<file path="config.mk">
export PLATFORM = ihp-sg13g2
export DESIGN_NAME = usb_bus_ctrl
export DESIGN_NICKNAME = d
export VERILOG_FILES = /design/src/rtl/usb_bus_ctrl.sv
export SDC_FILE = /design/constraint.sdc
export NUM_CORES = 1
export LEC_CHECK = 0
export ABC_CLOCK_PERIOD_IN_PS = 2110
export BUFFER_PORTS_ARGS = -buffer_cell sg13g2_buf_2
export CELL_PAD_IN_SITES_DETAIL_PLACEMENT = 0
export CELL_PAD_IN_SITES_GLOBAL_PLACEMENT = 1
export CORE_UTILIZATION = 45
export CTS_CLUSTER_DIAMETER = 80
export DETAILED_ROUTE_END_ITERATION = 8
export PLACE_DENSITY = 0.84
export SLEW_MARGIN = 30
export SYNTH_ARGS = -nofsm -noshare
export SYNTH_HDL_FRONTEND = slang
export SYNTH_SLANG_ARGS = --single-unit
</file>
<file path="constraint.sdc">
create_clock -name clk -period 2.11 [get_ports clk]
set_clock_uncertainty 0.2 [all_clocks]
set_input_delay 0.211 -clock clk [delete_from_list [all_inputs] [get_ports clk]]
set_output_delay 0.211 -clock clk [all_outputs]
set_load 0.05 [all_outputs]
</file>
<file path="src/rtl/usb_bus_ctrl.sv">
// usb_bus_ctrl: CPU bus responder for the USB window and initiator on the 16-bit async host-controller bus.
// 32-bit accesses become one or two halfword chip cycles with programmable setup/strobe/hold/recover timing.
module usb_bus_ctrl #(
  parameter int unsigned SETUP_CYCLES   = 1,
  parameter int unsigned STROBE_CYCLES  = 3,
  parameter int unsigned HOLD_CYCLES    = 1,
  parameter int unsigned RECOVER_CYCLES = 2
) (
  input  logic        clk,
  input  logic        reset_,
  input  logic        mem_cmd_sel,
  input  logic        mem_cmd_valid,
  output logic        mem_cmd_ready,
  input  logic        mem_cmd_wr,
  input  logic [19:0] mem_cmd_addr,
  input  logic [31:0] mem_cmd_wdata,
  input  logic [3:0]  mem_cmd_be,
  output logic        mem_rsp_ready,
  output logic [31:0] mem_rsp_rdata,
  output logic        usb_reset_,
  output logic        usb_cs_,
  output logic        usb_rd_,
  output logic        usb_wr_,
  output logic [16:0] usb_a,
  output logic        usb_d_oe,
  output logic [15:0] usb_d_do,
  input  logic [15:0] usb_d_di,
  input  logic        usb_irq
);

  localparam logic [2:0] ST_IDLE    = 3'd0;
  localparam logic [2:0] ST_SETUP   = 3'd1;
  localparam logic [2:0] ST_STROBE  = 3'd2;
  localparam logic [2:0] ST_HOLD    = 3'd3;
  localparam logic [2:0] ST_RECOVER = 3'd4;

  localparam logic [3:0] SETUP_LOAD   = 4'(SETUP_CYCLES - 1);
  localparam logic [3:0] STROBE_LOAD  = 4'(STROBE_CYCLES - 1);
  localparam logic [3:0] HOLD_LOAD    = 4'(HOLD_CYCLES - 1);
  localparam logic [3:0] RECOVER_LOAD = 4'(RECOVER_CYCLES - 1);

  logic [2:0]  state_r, state_s;
  logic [3:0]  cnt_r, cnt_s;
  logic        half_r, half_s;
  logic        wr_r, wr_s;
  logic [1:0]  be_hi_r, be_hi_s;
  logic [15:0] addr_hi_r, addr_hi_s;
  logic [31:0] wdata_r, wdata_s;
  logic [31:0] rdbuf_r;
  logic        irq_meta_r, irq_sync_r;
  logic        accept_s, chip_hit_s, ctrl_hit_s, cycle_act_s, unused_s;

  assign mem_cmd_ready = reset_ & (state_r == ST_IDLE);
  assign accept_s      = mem_cmd_valid & mem_cmd_sel & mem_cmd_ready;
  assign chip_hit_s    = (mem_cmd_addr[19:18] == 2'b00);
  assign ctrl_hit_s    = (mem_cmd_addr[19:18] == 2'b01);
  assign unused_s      = ^mem_cmd_addr[1:0];
  assign cycle_act_s   = (state_s == ST_SETUP) | (state_s == ST_STROBE) | (state_s == ST_HOLD);

  // Command fields: live bus values while idle, the latched copy once a chip access is running
  always_comb begin
    if (state_r == ST_IDLE) begin
      wr_s      = mem_cmd_wr;
      be_hi_s   = mem_cmd_be[3:2];
      addr_hi_s = mem_cmd_addr[17:2];
      wdata_s   = mem_cmd_wdata;
    end else begin
      wr_s      = wr_r;
      be_hi_s   = be_hi_r;
      addr_hi_s = addr_hi_r;
      wdata_s   = wdata_r;
    end
  end

  // Next-state, per-state down-counter and half selection
  always_comb begin
    state_s = state_r;
    cnt_s   = cnt_r;
    half_s  = half_r;
    case (state_r)
      ST_IDLE: begin
        if (accept_s && chip_hit_s && !(mem_cmd_wr && (mem_cmd_be == 4'b0000))) begin
          state_s = ST_SETUP;
          cnt_s   = SETUP_LOAD;
          half_s  = mem_cmd_wr && (mem_cmd_be[1:0] == 2'b00);
        end else begin
          state_s = ST_IDLE;
        end
      end
      ST_SETUP: begin
        if (cnt_r == 4'd0) begin
          state_s = ST_STROBE;
          cnt_s   = STROBE_LOAD;
        end else begin
          cnt_s = cnt_r - 4'd1;
        end
      end
      ST_STROBE: begin
        if (cnt_r == 4'd0) begin
          state_s = ST_HOLD;
          cnt_s   = HOLD_LOAD;
        end else begin
          cnt_s = cnt_r - 4'd1;
        end
      end
      ST_HOLD: begin
        if (cnt_r == 4'd0) begin
          state_s = ST_RECOVER;
          cnt_s   = RECOVER_LOAD;
        end else begin
          cnt_s = cnt_r - 4'd1;
        end
      end
      ST_RECOVER: begin
        if (cnt_r != 4'd0) begin
          cnt_s = cnt_r - 4'd1;
        end else if (!half_r && (!wr_r || (be_hi_r != 2'b00))) begin
          state_s = ST_SETUP;
          cnt_s   = SETUP_LOAD;
          half_s  = 1'b1;
        end else begin
          state_s = ST_IDLE;
        end
      end
      default: begin
        state_s = ST_IDLE;
        cnt_s   = 4'd0;
        half_s  = 1'b0;
      end
    endcase
  end

  // State, command latch, CTRL register, registered chip strobes and CPU response
  always_ff @(posedge clk) begin
    if (!reset_) begin
      state_r       <= ST_IDLE;
      cnt_r         <= 4'd0;
      half_r        <= 1'b0;
      wr_r          <= 1'b0;
      be_hi_r       <= 2'b00;
      addr_hi_r     <= 16'd0;
      wdata_r       <= 32'd0;
      rdbuf_r       <= 32'd0;
      irq_meta_r    <= 1'b0;
      irq_sync_r    <= 1'b0;
      usb_reset_    <= 1'b0;
      usb_cs_       <= 1'b1;
      usb_rd_       <= 1'b1;
      usb_wr_       <= 1'b1;
      usb_a         <= 17'd0;
      usb_d_oe      <= 1'b0;
      usb_d_do      <= 16'd0;
      mem_rsp_ready <= 1'b0;
      mem_rsp_rdata <= 32'd0;
    end else begin
      state_r       <= state_s;
      cnt_r         <= cnt_s;
      half_r        <= half_s;
      irq_meta_r    <= usb_irq;
      irq_sync_r    <= irq_meta_r;
      mem_rsp_ready <= 1'b0;

      if (accept_s) begin
        wr_r      <= wr_s;
        be_hi_r   <= be_hi_s;
        addr_hi_r <= addr_hi_s;
        wdata_r   <= wdata_s;
        if (ctrl_hit_s) begin
          if (mem_cmd_wr && mem_cmd_be[0]) begin
            usb_reset_ <= mem_cmd_wdata[0];
          end
          if (!mem_cmd_wr) begin
            mem_rsp_ready <= 1'b1;
            mem_rsp_rdata <= {30'd0, irq_sync_r, usb_reset_};
          end
        end else if (!chip_hit_s && !mem_cmd_wr) begin
          mem_rsp_ready <= 1'b1;
          mem_rsp_rdata <= 32'd0;
        end
      end

      usb_cs_  <= ~cycle_act_s;
      usb_rd_  <= ~((state_s == ST_STROBE) & ~wr_s);
      usb_wr_  <= ~((state_s == ST_STROBE) & wr_s);
      usb_d_oe <= cycle_act_s & wr_s;

      // Address and write data are set up once on SETUP entry and held through HOLD
      if ((state_s == ST_SETUP) && (state_r != ST_SETUP)) begin
        usb_a    <= {addr_hi_s, half_s};
        usb_d_do <= half_s ? wdata_s[31:16] : wdata_s[15:0];
      end

      if ((state_r == ST_STROBE) && (cnt_r == 4'd0) && !wr_r) begin
        if (half_r) begin
          rdbuf_r[31:16] <= usb_d_di;
        end else begin
          rdbuf_r[15:0] <= usb_d_di;
        end
      end

      if ((state_r == ST_HOLD) && (cnt_r == 4'd0) && half_r && !wr_r) begin
        mem_rsp_ready <= 1'b1;
        mem_rsp_rdata <= rdbuf_r;
      end
    end
  end

endmodule

</file>
Word-level counts from Yosys, hierarchy flattened
Cells that the tools add are included.
- add/sub/neg operators: 1
- eq/ne operators: 12
- mux-type cells: 32
- bitwise operators: 13
- reduce and logical (&&, ||, !) cells: 35
- operator list (cell ; count):
    32-bit two-way mux ; 6
    16-bit two-way mux ; 2
    4-bit two-way mux ; 6
    4-bit one-hot mux with 5 select lines ; 1
    3-bit one-hot mux with 5 select lines ; 1
    1-bit logical AND ; 13
    3-bit by 2-bit equality test with 1-bit output (second input constant) ; 4
    3-bit two-way mux ; 4
    1-bit two-way mux ; 11
    4-bit zero test ; 2
    2-bit AND reduction ; 4
    1-bit AND ; 6
    3-bit by 1-bit equality test with 1-bit output (second input constant) ; 2
    3-bit AND reduction ; 2
    1-bit zero test ; 5
    1-bit inverter ; 5
    2-bit zero test ; 2
    2-bit nonzero test ; 2
    4-bit nonzero test ; 1
    4-bit by 1-bit subtractor with 4-bit output (second input constant) ; 1
    3-bit equality test (second input constant) ; 1
    3-bit zero test ; 1
    3-bit by 1-bit inequality test with 1-bit output (second input constant) ; 1
    3-bit by 2-bit inequality test with 1-bit output (second input constant) ; 1
    other kinds (8) ; 9
- bits in registers: 164
- input bits: 78
- output and inout bits: 72
- logic and storage cells: 113

Depth between registers and ports, before layout
Gate-level depths: netlist of the first run.
- word-level depth: 11
- depth in mapped cells: 11

Least setup slack after synthesis of the first run
No wires, ideal clock.
- kind: reg2reg
- start: register cnt_r[0]
- end: register rdbuf_r[11]
- setup time: 0.129 ns
- arrival: 1.249 ns
- slack: 0.532 ns
- cell stages (with the launch flop): 9
- path buffers: 2
- period minus slack after synthesis: 1.578 ns
- path through: dfrbpq_1 buf_8 nor4_2 nand2_2 or2_2 nor4_2 buf_8 nand2b_1 a21oi_2
- cells in the longest elaborated chain, start to end: 4
- RTL lines (what ; RTL line ; RTL):
    from (decl) ; 43 ; logic [3:0] cnt_r, cnt_s;
    from (signal assigned) ; 157 ; cnt_r <= cnt_s;
    4-bit zero test ; 193 ; if ((state_r == ST_STROBE) && (cnt_r == 4'd0) && !wr_r) begin
    1-bit logical AND (2 in series) ; 193 ;
    2-bit AND reduction (no line) ; -- ;
    to (signal assigned) ; 197 ; rdbuf_r[15:0] <= usb_d_di;
    to (decl) ; 49 ; logic [31:0] rdbuf_r;
No other way between the ends.
A chain may end at the register's enable or synchronous reset.

Worst setup path after layout of the first run
- start: input reset_
- end: register wdata_r[17]
- cells in the longest elaborated chain, start to end: 2
- RTL lines (what ; RTL line ; RTL):
    from (decl) ; 10 ; input logic reset_,
    1-bit AND ; 53 ; assign mem_cmd_ready = reset_ & (state_r == ST_IDLE);
    1-bit AND ; 54 ; assign accept_s = mem_cmd_valid & mem_cmd_sel & mem_cmd_ready;
    to (signal assigned) ; 167 ; wdata_r <= wdata_s;
    to (decl) ; 48 ; logic [31:0] wdata_r, wdata_s;
Parallel ways exist; a longest one is shown, timed or not.

==> results of run 1 <==
## power groups by stage
stage               registers [mW]  clock network, mW  logic [mW]
global placement              4.37                  0       0.390
detailed placement            4.38                  0       0.395
floorplan                     4.39                  0       0.238
finish                        4.34               3.29       0.489
CTS                           4.34               3.34       0.485
global route                  4.34               3.48       0.542
## flip-flops by register name, summed over array words and instances, names as in the netlist, 2 cells and up
| name | flops |
|---|---|
| mem_rsp_rdata | 32 |
| usb_d_do | 16 |
| cnt_r | 4 |
| wdata_r | 32 |
| state_r | 3 |
| be_hi_r | 2 |
| usb_a | 17 |
| rdbuf_r | 32 |
| addr_hi_r | 16 |
## worst min-delay path by stage
stage	start	endpoint	slack, ps	cells after the start
2_1_floorplan	irq_meta_r	irq_sync_r	50	1
3_3_place_gp	irq_meta_r	irq_sync_r	60	1
3_5_place_dp	irq_meta_r	irq_sync_r	60	1
4_1_cts	mem_cmd_addr[18]	usb_a[0]	20	5
5_1_grt	mem_cmd_addr[18]	mem_rsp_rdata[0]	70	5
6_report	mem_cmd_addr[18]	usb_a[0]	30	5
## cells in the final DEF (no fill, tap or decap), types with 17 or more instances in the layout
| cell | count |
|---|---|
| o21ai_1 | 58 |
| nor2_1 | 92 |
| buf_8 | 34 |
| buf_2 | 155 |
| dlygate4sd3_1 | 78 |
| nand3_1 | 86 |
| nand2b_1 | 37 |
| nand2_1 | 74 |
| buf_1 | 98 |
| nand4_1 | 36 |
| a22oi_1 | 30 |
| inv_1 | 46 |
| a21oi_1 | 47 |
| nor3_1 | 20 |
| tiehi | 164 |
| dfrbpq_1 | 164 |
| mux2_1 | 17 |
## metal layers
| metal | global-route usage, % | vias to the layer above |
|---|---|---|
| Metal5 | 0 | - |
| Metal4 | 0.156 | 0 |
| Metal3 | 14.7 | 87 |
| Metal2 | 22.8 | 3040 |
| Metal1 | - | 3804 |
## timing repair
item / 4_1_cts / 5_1_grt
endpoints found under the hold margin: 125 / 0
hold buffers: 78 / 0
gates resized for setup: 0 / 0
## worst max-delay path, stage by stage
cell           delay [ps]
dlygate4sd3_1         360
buf_2                  90
buf_1                 150
nand3_1               100
buf_1                 110
buf_1                 220
buf_1                 220
nand3_1               130
o21ai_1                60
dlygate4sd3_1         380
## cell type report
type,instances,area share (%)
tie,164,6.04
clock inverter,4,0.111
multi-input combinational,562,26.9
sequential,164,40.8
inverter,42,1.16
timing repair buffer,333,17.4
clock buffer,49,7.63
## logic make-up after synthesis
group / Yosys count / share of synthesized area (%)
simple gates: 388 / 23.8
flops: 164 / 56.3
compound gates: 155 / 10.9
buf+inv: 118 / 6.64
mux: 17 / 2.16
xor+xnor: 2 / 0.203
other cells: 1 / 0.0508
==> results.yml, run 1 <==
timing:
  whs_ps: 26.7
  fmaxAchievable_ghz: 0.503
  fanout_violations: 1
  worst_pin_slew_ps: 334
  fin_crit_sh_pct: 94.3
  rsz0062_at_grt: "false"
  relSlewSlack_pct: 86.7
  setup-tns-final_ps: 0
  setup_ws_ps: 120
  setup_viol: 0
  slew_violations: 0
  finalHoldViolCount: 0
  fin_crit_ps: 1990
floorplanning:
  die_w_um: 213
  die-area_um2: 45400
  fp.coreArea_um2: 30900
  taps: 0
  placementRows: 46
  io_pins: 150
  fp.dieH_um: 213
  initial_core_util_pct: 46.3
clocking:
  path_clk_slew_ps: 30
  clockRootBuffer: "buf_8"
  htreeDepth: 5
  clockBufferDepth: 3
  cts_made_buffers: 49
  clk_latency_ps: 370
  cts_setup_buffers: 0
  cts_tree: "built"
  cts.sink_count: 164
synthesis:
  synthTopCellsByCount: "dfrbpq_1, nor2_1, nand3_1"
  yosysWarnings: 1
  synth_area_um2: 14300
  yosysMostFrequentCell: "dfrbpq_1"
  syn_inst: 845
  synth.area.top_cells: "dfrbpq_1, nand3_1, nor2_1, nand2_1, o21ai_1"
  seq_area_frac_synth_pct: 56.3
  yosysTopAreaCellShare_pct: 56.3
  ys.flop_type: "dfrbpq_1"
  synth-seq-cells: 164
  syn_avg_cell_area_um2: 16.9
  synth_area_leader_cell: "dfrbpq_1"
  ys_types: 34
route:
  drtIter0Drc: 282
  vias_per_cell: 5.26
  top_layer: "Metal4"
  routedWlPerCell_um: 23.3
  dr.pass1.iters: 4
  routed-wl-metal4_um: 590
  num_vias: 6931
  drc: 0
  wl_metal2_mm: 16.7
  wl_metal3_mm: 13.4
  ant_nets: 0
  wl_mm: 30.7
setup_path:
  r2r-start: "state_r[1]"
  rr_worst_depth: 8
  cp-start-kind: "input port"
  path_class: "in -> reg"
  cp-endpoint: "wdata_r[17]"
  worst-path-max-fanout: 8
  crit_required_ps: 2160
  startpoint: "reset_"
  reg2reg_slack_ps: 150
  r2r_end: "wdata_r[17]"
  cp.arrival_ps: 2040
  end_kind: "register"
power:
  p_comb_share_pct: 6.0
  cell_internal_pwr_mw: 6.78
  p_leak_nw: 828
  peakVddDrop_v: 0.00568
  power_density_nw_per_um2: 412
  switchingPower_mw: 1.33
  total_power_mw: 8.12
  switching_share_pct: 16.4
  p_clk_share_pct: 40.5
  p_seq_share_pct: 53.5
layout:
  fin_cells: 1318
  num-fill-cells: 1587
  final_nets: 1394
  utilization_pct: 63.8
  drive_gt1_share_pct: 18.4
  multi_input_area_um2: 5290
  design_area_um2: 19700
  regArea_um2: 8030
  num_antenna_cells: 0
  syn2layout_area_growth_pct: 37.9
global_routing:
  grt_pass1_wl_mm: 48.7
  grt_pass1_vias: 7484
  grtUsageTotal_pct: 9.21
  antenna_found_initial: 0
  grt_max_degree: 17
  overflow: 0
placed_design:
  portBuffers: 147
  dp_hpwl_mm: 23.2
  dpl_worst_slack_ps: 227
  place_area_um2: 16900
  gp_congestion: 0.524
  placed_cells: 1187
flow_run:
  max_cap_viol_count: 0
outcome:
  outcome: "complete, but fails checks"
  violations: "fanout limit"
worst_hold_path:
  worstHoldPathType: "in -> reg"
No activity file was read; power rests on OpenSTA's default activity.
==> inputs of run 2 (changes only) <==
Settings changed: CORE_ASPECT_RATIO set to 1.25.
==> results.yml, run 2 (synthesized netlist as in run 1, its figures left out) <==
outcome:
  outcome: "complete, but fails checks"
  violations: "fanout limit"
route:
  ant_nets: 0
  dr.pass1.iters: 4
  num_vias: 7057
  routedWlPerCell_um: 23.3
  drc: 0
  vias_per_cell: 5.33
  drtIter0Drc: 409
  wl_mm: 30.8
setup_path:
  rr_worst_depth: 9
  end_kind: "register"
  r2r-start: "cnt_r[0]"
  cp-endpoint: "rdbuf_r[27]"
  worst-path-max-fanout: 8
  cp-start-kind: "register"
  r2r_end: "rdbuf_r[27]"
  cp.arrival_ps: 2020
  crit_required_ps: 2150
  path_class: "reg -> reg"
  startpoint: "cnt_r[0]"
  reg2reg_slack_ps: 140
floorplanning:
  taps: 0
  initial_core_util_pct: 45.7
  fp.coreArea_um2: 31200
  die-area_um2: 45500
  io_pins: 150
  fp.dieH_um: 234
  placementRows: 52
  die_w_um: 194
timing:
  fin_crit_sh_pct: 93.5
  fin_crit_ps: 1970
  whs_ps: 27.1
  relSlewSlack_pct: 86.4
  worst_pin_slew_ps: 340
  rsz0062_at_grt: "false"
  setup_viol: 0
  slew_violations: 0
  finalHoldViolCount: 0
  fmaxAchievable_ghz: 0.507
  setup-tns-final_ps: 0
  fanout_violations: 1
layout:
  num_antenna_cells: 0
  drive_gt1_share_pct: 18.5
  fin_cells: 1324
  final_nets: 1400
  num-fill-cells: 1597
  syn2layout_area_growth_pct: 38.1
  top_regs: "mem_rsp_rdata (32), rdbuf_r (32), wdata_r (32)"
  design_area_um2: 19700
  layout_common_cells: "dfrbpq_1, tiehi, buf_2"
power:
  power_density_nw_per_um2: 411
  p_leak_nw: 851
  peakVddDrop_v: 0.00544
global_routing:
  antenna_found_initial: 0
  grt_pass1_wl_mm: 47.7
  overflow: 0
  grt_pass1_vias: 7311
  grtUsageTotal_pct: 9.01
  grt_max_degree: 17
worst_hold_path:
  worstHoldPathType: "in -> reg"
clocking:
  ctsResizeCount: 0
  path_clk_slew_ps: 20
  cts.sink_count: 164
  htreeDepth: 5
  clk_latency_ps: 370
  cts_tree: "built"
  clockBufferDepth: 3
  cts_made_buffers: 49
  clockRootBuffer: "buf_8"
placed_design:
  placed_cells: 1195
  dp_hpwl_mm: 23.5
  place_area_um2: 17000
  portBuffers: 147
  gp_congestion: 0.506
flow_run:
  max_cap_viol_count: 0
## run 2: worst min-delay path by stage
stage,start,endpoint,slack [ps],depth (start not counted)
after floorplan,irq_meta_r,irq_sync_r,50,1
after CTS,mem_cmd_be[1],usb_a[0],7,5
after global routing,mem_cmd_be[1],usb_a[0],10,5
after global placement,irq_meta_r,irq_sync_r,60,1
final,mem_cmd_be[1],usb_a[0],30,5
after detailed placement,irq_meta_r,irq_sync_r,50,1
## run 2: area by class of cell
class | count | area [µm²] | share of cell area (%)
clock inverter | 4 | 21.8 | 0.110
clock buffer | 49 | 1500 | 7.63
timing repair buffer | 339 | 3450 | 17.5
tie | 164 | 1190 | 6.04
inverter | 42 | 229 | 1.16
sequential | 164 | 8030 | 40.7
multi-input combinational | 562 | 5290 | 26.8
## run 2: critical path: stages, from the launching register on
cell and delay (ps):
dfrbpq_1 230, nor4_2 310, nand2_2 110, or2_2 160
nor3_2 190, buf_2 170, buf_1 120, buf_1 180
nand2_1 110, a21oi_1 80
## run 2: report_power, final
| group | internal (mW) | total, mW | switching, mW |
|---|---|---|---|
| clock | 2.25 | 3.28 | 1.02 |
| sequential | 4.31 | 4.34 | 0.0289 |
| combinational | 0.217 | 0.488 | 0.271 |
| total | 6.78 | 8.11 | 1.32 |
## run 2: per-layer routing
metal | vias to the layer above | GRT usage, % | routed length, µm
Metal5 | - | 0 | 0
Metal2 | 3149 | 23.9 | 18000
Metal4 | 0 | 0.0382 | 558
Metal1 | 3809 | - | -
Metal3 | 99 | 13.1 | 12300
## run 2: stage by stage
stage	worst slack, ps	power, mW	util, %
2_1_floorplan	532	4.63	-
3_3_place_gp	167	4.77	54.3
3_5_place_dp	135	4.77	54.4
4_1_cts	94.8	8.15	63.1
5_1_grt	3.87	8.34	63.1
6_report	137	8.11	63.1
## run 2: what timing repair did
item / CTS / global route
hold buffers: 73 / 0
setup buffers: 0 / 3
endpoints found under the setup margin: 0 / 13
hold endpoints to repair: 127 / 0
==> inputs of run 3 (changes only) <==
--- a/config.mk
+++ b/config.mk
@@ -13,7 +13,8 @@
 export CORE_UTILIZATION = 45
 export CTS_CLUSTER_DIAMETER = 80
+export CTS_CLUSTER_SIZE = 4
 export DETAILED_ROUTE_END_ITERATION = 8
 export PLACE_DENSITY = 0.84
-export SLEW_MARGIN = 30
+export SLEW_MARGIN = 20
 export SYNTH_ARGS = -nofsm -noshare
 export SYNTH_HDL_FRONTEND = slang
==> constraint.sdc (replaced) <==
create_clock -name clk -period 2.11 [get_ports clk]
set_clock_uncertainty 0.2 [all_clocks]
set_input_delay 0.1055 -clock clk [delete_from_list [all_inputs] [get_ports clk]]
set_output_delay 0.1055 -clock clk [all_outputs]
set_load 0.05 [all_outputs]
==> results.yml, run 3 (synthesized netlist as in run 1, its figures left out) <==
timing:
  whs_ps: 59.1
  finalHoldViolCount: 0
  fin_crit_ps: 2020
  worst_pin_slew_ps: 309
  setup_viol: 0
  fin_crit_sh_pct: 95.7
  fmaxAchievable_ghz: 0.495
  slew_violations: 0
  fanout_violations: 1
  relSlewSlack_pct: 87.7
  rsz0062_at_grt: "true"
  setup_ws_ps: 90.6
global_routing:
  overflow: 0
  grtUsageTotal_pct: 8.90
  grt_max_degree: 17
  antenna_found_initial: 0
  grt_pass1_wl_mm: 47.1
  grt_pass1_vias: 7258
route:
  routedWlPerCell_um: 22.9
  routed-wl-metal4_um: 483
  drc: 0
  wl_metal2_mm: 17.5
  ant_nets: 0
  wl_metal3_mm: 12.2
  num_vias: 6913
  drtIter0Drc: 295
  dr.pass1.iters: 4
  vias_per_cell: 5.24
  wl_mm: 30.1
setup_path:
  r2r-start: "state_r[1]"
  rr_worst_depth: 7
  cp.arrival_ps: 2050
  r2r_end: "usb_reset_"
  path_class: "in -> reg"
  crit_required_ps: 2140
  worst-path-max-fanout: 8
  reg2reg_slack_ps: 140
  cp-start-kind: "input port"
  end_kind: "register"
placed_design:
  dp_hpwl_mm: 23.0
  placed_cells: 1182
  place_area_um2: 16900
  portBuffers: 147
  gp_congestion: 0.515
  dpl_worst_slack_ps: 199
outcome:
  violations: "fanout limit"
  outcome: "complete, but fails checks"
layout:
  design_area_um2: 19800
  layout_common_cells: "dfrbpq_1, tiehi, buf_2"
  final_nets: 1395
  fin_cells: 1319
  syn2layout_area_growth_pct: 38.4
  utilization_pct: 63.3
  top_regs: "mem_rsp_rdata (32), rdbuf_r (32), wdata_r (32)"
  drive_gt1_share_pct: 18.9
  num_antenna_cells: 0
floorplanning:
  fp.dieH_um: 234
  initial_core_util_pct: 45.7
  io_pins: 150
  die-area_um2: 45500
  placementRows: 52
  taps: 0
  die_w_um: 194
  fp.coreArea_um2: 31200
power:
  p_leak_nw: 847
  peakVddDrop_v: 0.00852
  power_density_nw_per_um2: 410
clocking:
  cts.sink_count: 164
  clockRootBuffer: "buf_8"
  cts_made_buffers: 49
  clk_latency_ps: 370
  path_clk_slew_ps: 30
  htreeDepth: 5
  cts_tree: "built"
  clockBufferDepth: 3
worst_hold_path:
  whs_path_depth: 1
  holdPathEnd: "irq_sync_r"
  worstHoldPathType: "reg -> reg"
  worstHoldStart: "irq_meta_r"
flow_run:
  max_cap_viol_count: 0
-- run 3: area by class of cell --
type,instances,area [µm²]
fill,1611,11500
timing repair buffer,334,3500
clock buffer,49,1500
inverter,42,229
multi-input combinational,562,5290
sequential,164,8030
tie,164,1190
clock inverter,4,21.8
-- run 3: how the worst max path moves through the flow --
stage / to / depth (start not counted) / slack [ps] / startpoint
2_1_floorplan: rdbuf_r[11] / 8 / 530 / cnt_r[0]
3_3_place_gp: usb_a[11] / 9 / 240 / state_r[2]
3_5_place_dp: usb_a[10] / 9 / 200 / state_r[2]
4_1_cts: usb_a[10] / 11 / 9 / mem_cmd_valid
5_1_grt: usb_a[9] / 11 / -10 / mem_cmd_valid
6_report: usb_a[9] / 11 / 90 / mem_cmd_valid
-- run 3: routing by layer --
layer   track usage, %  part of all wire [%]  vias up
Metal1               -                     -     3810
Metal2            23.5                    58     3018
Metal3            13.0                    40       85
Metal4               0                   1.6        0
Metal5               0                     0        -
-- run 3: critical path, stage by stage --
cell,delay [ps]
dlygate4sd3_1,370
buf_2,80
and2_1,100
dlygate4sd3_1,420
nand4_1,90
nor2_1,60
a21oi_1,270
buf_4,230
buf_1,170
nor2_1,70
nor3_1,90
-- run 3: timing repair --
action,CTS,global route
hold buffers,83,0
setup buffers,0,1
hold endpoints to repair,126,0
gates resized for setup,0,3
setup endpoints to repair,0,24
-- run 3: power by group --
part	internal (mW)	total (mW)	switching (mW)
clock	2.25	3.27	1.02
sequential	4.31	4.34	0.0287
combinational	0.221	0.490	0.269
-- run 3: through the flow --
stage	setup TNS, ps	total power [mW]
3_3_place_gp	0	4.76
4_1_cts	0	8.15
2_1_floorplan	0	4.63
5_1_grt	-13.1	8.35
6_report	0	8.10
3_5_place_dp	0	4.77
